--- src/rtl/patch_pkg.sv ---
// rtl/patch_pkg.sv - shared types and frame layout helpers for the patch control unit
//
// Purpose : FSM state encoding and the configuration frame field layout.
//           The frame is LSB-first: match_mask, match_val, ctrl_mask,
//           ctrl_value, hold_cnt. Offsets depend on the instance widths,
//           so they are provided as constant functions of those widths.
// Ports   : none (package).
package patch_pkg;

    typedef enum logic [1:0] {
        ST_IDLE  = 2'd0,
        ST_LOAD  = 2'd1,
        ST_ARMED = 2'd2,
        ST_FIRE  = 2'd3
    } state_e;

    // Field offsets within the frame register
    localparam int OFF_MATCH_MASK = 0;

    function automatic int off_match_val(input int obs_w);
        return obs_w;
    endfunction

    function automatic int off_ctrl_mask(input int obs_w);
        return 2 * obs_w;
    endfunction

    function automatic int off_ctrl_value(input int obs_w, input int ctrl_w);
        return 2 * obs_w + ctrl_w;
    endfunction

    function automatic int off_hold(input int obs_w, input int ctrl_w);
        return 2 * obs_w + 2 * ctrl_w;
    endfunction

    function automatic int frame_width(input int obs_w, input int ctrl_w, input int hold_w);
        return 2 * obs_w + 2 * ctrl_w + hold_w;
    endfunction

endpackage

--- src/rtl/patch_obs_sync.sv ---
// rtl/patch_obs_sync.sv - two-flop synchronizer for the observed signal vector
//
// Purpose : brings obs_in into the clk domain before matching; adds two
//           cycles of latency. Only instantiated with PATCH_OBS_SYNC_EN.
// Ports   : clk   - clock
//           rst_n - asynchronous active-low reset (flops clear to 0)
//           d_i   - asynchronous input vector
//           q_o   - synchronized output vector
module patch_obs_sync #(
    parameter int W = 4
) (
    input  logic         clk,
    input  logic         rst_n,
    input  logic [W-1:0] d_i,
    output logic [W-1:0] q_o
);

    logic [W-1:0] s1_q;
    logic [W-1:0] s2_q;

    always_ff @(posedge clk or negedge rst_n) begin
        if (!rst_n) begin
            s1_q <= '0;
            s2_q <= '0;
        end else begin
            s1_q <= d_i;
            s2_q <= s1_q;
        end
    end

    assign q_o = s2_q;

endmodule

--- src/rtl/patch_control_unit.sv ---
// rtl/patch_control_unit.sv - serially configured match-and-override patch controller
//
// Purpose : loads a configuration frame bit-serially, then watches obs_in for
//           a masked match and drives override values onto ctrl_en/ctrl_val
//           for hold_cnt cycles (or indefinitely when hold_cnt is 0).
// Option  : PATCH_OBS_SYNC_EN - route obs_in through a 2-flop synchronizer.
// Ports   : clk       - clock, rising edge
//           rst_n     - asynchronous active-low reset
//           cfg_valid - serial config bit qualifier
//           cfg_data  - serial config bit
//           cfg_ready - config bit consumed when cfg_valid is also high
//           obs_in    - observed signals
//           ctrl_en   - per-bit override enables (registered)
//           ctrl_val  - override values (registered)
//           armed     - high while waiting for a match
//           fired     - one-cycle pulse on entry to FIRE
module patch_control_unit
    import patch_pkg::*;
#(
    parameter int OBS_W  = 4,
    parameter int CTRL_W = 4,
    parameter int HOLD_W = 8
) (
    input  logic              clk,
    input  logic              rst_n,
    input  logic              cfg_valid,
    input  logic              cfg_data,
    output logic              cfg_ready,
    input  logic [OBS_W-1:0]  obs_in,
    output logic [CTRL_W-1:0] ctrl_en,
    output logic [CTRL_W-1:0] ctrl_val,
    output logic              armed,
    output logic              fired
);

    localparam int FRAME_W   = frame_width(OBS_W, CTRL_W, HOLD_W);
    localparam int CNT_W     = $clog2(FRAME_W);
    localparam int OFF_MVAL  = off_match_val(OBS_W);
    localparam int OFF_CMASK = off_ctrl_mask(OBS_W);
    localparam int OFF_CVAL  = off_ctrl_value(OBS_W, CTRL_W);
    localparam int OFF_HOLD  = off_hold(OBS_W, CTRL_W);

    state_e              state_q, state_d;
    logic [FRAME_W-1:0]  frame_q, frame_d;
    logic [CNT_W-1:0]    cnt_q, cnt_d;
    logic [HOLD_W-1:0]   hold_q, hold_d;
    logic [CTRL_W-1:0]   ctrl_en_q, ctrl_en_d;
    logic [CTRL_W-1:0]   ctrl_val_q, ctrl_val_d;
    logic                fired_q, fired_d;

    logic [OBS_W-1:0]    obs_m;

`ifdef PATCH_OBS_SYNC_EN
    patch_obs_sync #(
        .W (OBS_W)
    ) u_obs_sync (
        .clk   (clk),
        .rst_n (rst_n),
        .d_i   (obs_in),
        .q_o   (obs_m)
    );
`else
    assign obs_m = obs_in;
`endif

    logic [OBS_W-1:0]   match_mask;
    logic [OBS_W-1:0]   match_val;
    logic [CTRL_W-1:0]  ctrl_mask;
    logic [CTRL_W-1:0]  ctrl_value;
    logic [HOLD_W-1:0]  hold_cfg;
    logic               match;
    logic               sticky;
    logic               consume;
    logic [FRAME_W-1:0] frame_shift;

    assign match_mask  = frame_q[OFF_MATCH_MASK +: OBS_W];
    assign match_val   = frame_q[OFF_MVAL +: OBS_W];
    assign ctrl_mask   = frame_q[OFF_CMASK +: CTRL_W];
    assign ctrl_value  = frame_q[OFF_CVAL +: CTRL_W];
    assign hold_cfg    = frame_q[OFF_HOLD +: HOLD_W];

    // An all-zero mask would match everything; treat it as "disabled".
    assign match       = (match_mask != '0) && (((obs_m ^ match_val) & match_mask) == '0);

    // hold_q only sits at 0 inside FIRE when the frame asked for sticky mode;
    // timed FIRE leaves the state while hold_q is still 1.
    assign sticky      = (hold_q == '0);
    assign cfg_ready   = !((state_q == ST_FIRE) && !sticky);
    assign consume     = cfg_valid && cfg_ready;

    // New bits enter at the MSB so the first bit sent ends up at bit 0.
    assign frame_shift = {cfg_data, frame_q[FRAME_W-1:1]};

    always_comb begin
        state_d    = state_q;
        frame_d    = frame_q;
        cnt_d      = cnt_q;
        hold_d     = hold_q;
        ctrl_en_d  = ctrl_en_q;
        ctrl_val_d = ctrl_val_q;
        fired_d    = 1'b0;

        case (state_q)
            ST_IDLE: begin
                if (consume) begin
                    frame_d = frame_shift;
                    cnt_d   = CNT_W'(1);
                    state_d = ST_LOAD;
                end
            end

            ST_LOAD: begin
                if (consume) begin
                    frame_d = frame_shift;
                    if (cnt_q == CNT_W'(FRAME_W - 1)) begin
                        cnt_d   = '0;
                        state_d = ST_ARMED;
                    end else begin
                        cnt_d = cnt_q + CNT_W'(1);
                    end
                end
            end

            ST_ARMED: begin
                // Reconfiguration wins over a coincident match.
                if (consume) begin
                    frame_d = frame_shift;
                    cnt_d   = CNT_W'(1);
                    state_d = ST_LOAD;
                end else if (match) begin
                    ctrl_en_d  = ctrl_mask;
                    ctrl_val_d = ctrl_value & ctrl_mask;
                    hold_d     = hold_cfg;
                    fired_d    = 1'b1;
                    state_d    = ST_FIRE;
                end
            end

            ST_FIRE: begin
                if (sticky) begin
                    if (consume) begin
                        frame_d    = frame_shift;
                        cnt_d      = CNT_W'(1);
                        ctrl_en_d  = '0;
                        ctrl_val_d = '0;
                        state_d    = ST_LOAD;
                    end
                end else if (hold_q == HOLD_W'(1)) begin
                    // Expiry always passes through ARMED, even if obs still matches.
                    hold_d     = '0;
                    ctrl_en_d  = '0;
                    ctrl_val_d = '0;
                    state_d    = ST_ARMED;
                end else begin
                    hold_d = hold_q - HOLD_W'(1);
                end
            end

            default: begin
                state_d = ST_IDLE;
            end
        endcase
    end

    always_ff @(posedge clk or negedge rst_n) begin
        if (!rst_n) begin
            state_q    <= ST_IDLE;
            frame_q    <= '0;
            cnt_q      <= '0;
            hold_q     <= '0;
            ctrl_en_q  <= '0;
            ctrl_val_q <= '0;
            fired_q    <= 1'b0;
        end else begin
            state_q    <= state_d;
            frame_q    <= frame_d;
            cnt_q      <= cnt_d;
            hold_q     <= hold_d;
            ctrl_en_q  <= ctrl_en_d;
            ctrl_val_q <= ctrl_val_d;
            fired_q    <= fired_d;
        end
    end

    assign ctrl_en  = ctrl_en_q;
    assign ctrl_val = ctrl_val_q;
    assign fired    = fired_q;
    assign armed    = (state_q == ST_ARMED);

endmodule

--- config.mk ---
export PLATFORM = asap7
export DESIGN_NAME = patch_control_unit
export DESIGN_NICKNAME = d
export VERILOG_FILES = /design/src/rtl/patch_pkg.sv /design/src/rtl/patch_obs_sync.sv /design/src/rtl/patch_control_unit.sv
export SDC_FILE = /design/constraint.sdc
export NUM_CORES = 1
export LEC_CHECK = 0
export BUFFER_PORTS_ARGS = -buffer_cell BUFx3_ASAP7_75t_R
export CAP_MARGIN = 0
export CORE_MARGIN = 1.5
export CORE_UTILIZATION = 60
export CORNER = TC
export CTS_CLUSTER_SIZE = 10
export DETAILED_ROUTE_END_ITERATION = 10
export HOLD_SLACK_MARGIN = 6.0
export MAX_ROUTING_LAYER = M5
export PLACE_DENSITY = 0.86
export REMOVE_ABC_BUFFERS = 1
export SLEW_MARGIN = 20
export SYNTH_ARGS = -nofsm -noshare
export SYNTH_HDL_FRONTEND = slang
export SYNTH_HIERARCHICAL = 1
export SYNTH_MINIMUM_KEEP_SIZE = 0
export SYNTH_SLANG_ARGS = --single-unit
--- constraint.sdc ---
# times in ps, capacitances in fF
create_clock -name clk -period 350 [get_ports clk]
set_input_delay 35 -clock clk [delete_from_list [all_inputs] [get_ports clk]]
set_output_delay 35 -clock clk [all_outputs]
set_load 3 [all_outputs]
==> impl_metrics.py <==
metrics = {
    "placed_design": {
        "io_buffers": 18,
        "gp_congestion": 0.632,
        "placedInstanceArea_um2": 42.6,
        "place_hpwl_um": 484,
        "place_worst_setup_slack_ps": 45.8,
    },
    "logic_synthesis": {
        "ys_types": 42,
        "yosys.area.top_type": "DFFASRHQNx1",
        "ys_seq_area_frac": 0.475,
        "synthXorXnorAreaFrac": 0.0179,
        "yosys_warnings": 32,
        "synth_compound_area_frac": 0.250,
        "synth_adder_area_share": 0,
        "yosys.area.top_type_share": 0.475,
        "synthFlopType": "DFFASRHQNx1",
        "synth_comb_area_leader": "compound AO/OA/AOI/OAI gates",
        "synth-simple-area-share": 0.186,
        "synth.avg_cell_area_um2": 0.153,
        "synthArstFlopShare": 1.00,
        "ys_top_cells_by_area": "DFFASRHQNx1 47%, AOI21x1 6.7%, AND3x1 5.7%",
        "ys_ff_latch": 48,
        "postSynthCellCount": 251,
        "syn-cell-area_um2": 38.3,
    },
    "grt": {
        "grt_max_degree": 49,
        "grt_pass1_vias": 2321,
        "grtUsageTotal": 0.0882,
        "grt_pass1_wl_um": 1100,
        "overflow": 0,
    },
    "pwr": {
        "p_per_area_nw_per_um2": 11600,
        "vdd_drop_max_mv": 2.82,
        "power_leakage_uw": 0.0313,
    },
    "timing": {
        "setup_ws_ps": 13.1,
        "tightestPinTransition_ps": 168,
        "post-route-period-util": 0.963,
        "post-route-min-period_ps": 337,
        "rsz0062_at_grt": "no",
        "relSlewSlack": 0.474,
        "finClkSkew_ps": 6.89,
        "finalHoldViolCount": 1,
        "fmax_mhz": 2970,
        "final-max-slew-violation-count": 0,
        "fin_tns_setup_ps": 0,
        "hold_ws_ps": -0.348,
        "setup_viol": 0,
    },
    "drt": {
        "drtAntennaViolNets": 0,
        "wl_per_cell_um": 1.75,
        "route.detailed.drc": 0,
        "drt_iter0_drc": 62,
        "drt_first_pass_iters": 4,
        "wirelength_um": 653,
        "avgViaCountPerCell": 6.92,
        "vias": 2581,
    },
    "floorplan": {
        "boundaryPins": 19,
        "die_y_um": 11.0,
        "rows": 29,
        "die_w_um": 11.0,
        "core_area_um2": 62.2,
        "dieArea_um2": 121,
        "initial_core_util": 0.617,
    },
    "run_status": {
        "outcome": "finished with violations",
        "violations": "hold timing",
    },
    "clock_network": {
        "htreeDepth": 2,
        "cts_tree": "built",
        "root_buffer": "BUFx2",
        "insertion_delay_ps": 57,
        "cts_resized": 0,
        "path_clk_slew_ps": 41,
        "cts_sinks": 48,
        "cts_max_path_buffers": 2,
        "cts_made_buffers": 5,
        "cts_setup_buffers": 0,
    },
    "layout": {
        "syn_to_final_growth_pct": 13.1,
        "nFillCells": 304,
        "antenna_cells": 0,
        "nets": 322,
        "post-route-util": 0.697,
        "final_area_um2": 43.3,
        "layout-drive-gt1-share": 0.225,
    },
    "critical_path": {
        "critPathCaptureType": "output pin",
        "required_ps": 315,
        "cp.arrival_ps": 302,
        "cp_slowest_cell": "DFFASRHQNx1",
        "cp_common_cell": "BUFx3",
        "critical_path_class": "flop to output pin",
        "crit_chain": "AND4x2 -> AO21x2 -> BUFx3 -> BUFx3",
        "startpoint_type": "flop",
        "worstPathMaxFanout": 20,
        "critical_path.max_stage_delay_ps": 86,
    },
    "flow_run": {
        "max-cap-violations": 0,
    },
    "hold_path": {
        "hold_path.class": "input port to async pin",
    },
}
[cell usage in the layout, fill, tap and decap left out, types with 2 or more instances in the layout]
cell type | synthesis | layout
INVx1 | 24 | 24
AOI21x1 | 22 | 22
AO21x1 | 17 | 17
XOR2x1 | 3 | 3
OA21x2 | 12 | 12
AOI211x1 | 3 | 3
AND3x1 | 25 | 25
OAI21x1 | 11 | 11
NAND2x1 | 9 | 9
AND5x1 | 2 | 2
DFFASRHQNx1 | 48 | 48
OAI22x1 | 2 | 2
AO21x2 | 2 | 2
OR2x2 | 5 | 5
BUFx2 | 6 | 8
NAND2x2 | 2 | 2
TIEHIx1 | 1 | 48
OR3x1 | 9 | 9
OA211x2 | 4 | 4
BUFx3 | 4 | 21
AND4x1 | 6 | 6
AND2x2 | 3 | 3
NOR2x1 | 3 | 3
OR4x1 | 5 | 5
AO32x1 | 3 | 3
[repair_timing]
item	CTS	global route
hold buffers	2	0
endpoints found under the setup margin	0	0
endpoints found under the hold margin	49	0
[critical path, delay by kind of cell, from the launching register on]
kind,cells,cell delay [ps]
AOI/OAI and AO/OA,1,34
DFF,1,86
and+or+nand+nor,1,55
buffers and inverters,2,68
[sequential cells by signal, indices dropped and copies added, names as in the netlist]
signal,count
ctrl_en,4
cnt_q,5
hold_q,8
frame_q,24
fired,1
state_q,2
ctrl_val,4
[per-stage QoR]
step	power, µW	cells
2_1_floorplan	395	283
3_3_place_gp	433	363
3_5_place_dp	437	363
4_1_cts	505	373
5_1_grt	523	373
6_report	505	373
[Yosys cell counts (4+ instances only)]
library cell	n
AND3x1	25
AND4x1	6
AO21x1	17
AOI21x1	22
BUFx2	6
BUFx3	4
BUFx6f	4
DFFASRHQNx1	48
INVx1	24
NAND2x1	9
OA211x2	4
OA21x2	12
OAI21x1	11
OR2x2	5
OR3x1	9
OR4x1	5
[worst paths after layout]
kind | from | end | slack [ps] | cells after the start
setup reg to reg | state_q[1] | hold_q[0] | 35 | 5
hold / removal | rst_n | cnt_q[2] | -0.3 | 2
hold reg to reg | ctrl_en[3] | ctrl_en[3] | 54 | 1
setup / recovery | hold_q[1] | cfg_ready | 13 | 4
max in group asynchronous | rst_n | state_q[1] | 299 | 2
min in group clk | cfg_data | frame_q[23] | 18 | 4
[power breakdown]
part	switching, µW	leakage, µW	internal [µW]
logic	78.7	0.0214	79.8
registers	55.0	0.00925	219
clock network	52.1	0.000639	20.7
[per-layer routing]
layer	global-route usage	wire length, µm	vias to the layer above
M1	-	-	956
M2	0.153	234	1450
M3	0.139	338	158
M4	0.0177	64	17
M5	0.0190	17	0
M6	-	0	0
M7	-	0	-
[kinds of logic (layout without fill, tap and decap cells)]
group	after synthesis	count (layout)
other	1	48
XOR/XNOR	4	4
AO/OA/AOI/OAI	83	83
AND/OR/NAND/NOR	74	74
flip-flops	48	48
buffers and inverters	41	58
[area by class of cell]
cell class              instances  area [µm²]  area share
inverters                      26        1.18      0.0272
tie cells                      48        2.10      0.0484
repair buffers                 24        2.13      0.0491
clock inverters                 2       0.190     0.00437
flip-flops and latches         48        18.2       0.420
well taps                      58        1.69      0.0390
multi-input cells             161        17.4       0.402
clock buffers                   6       0.437      0.0101
Note: power is estimated with default switching activity, not from simulation.
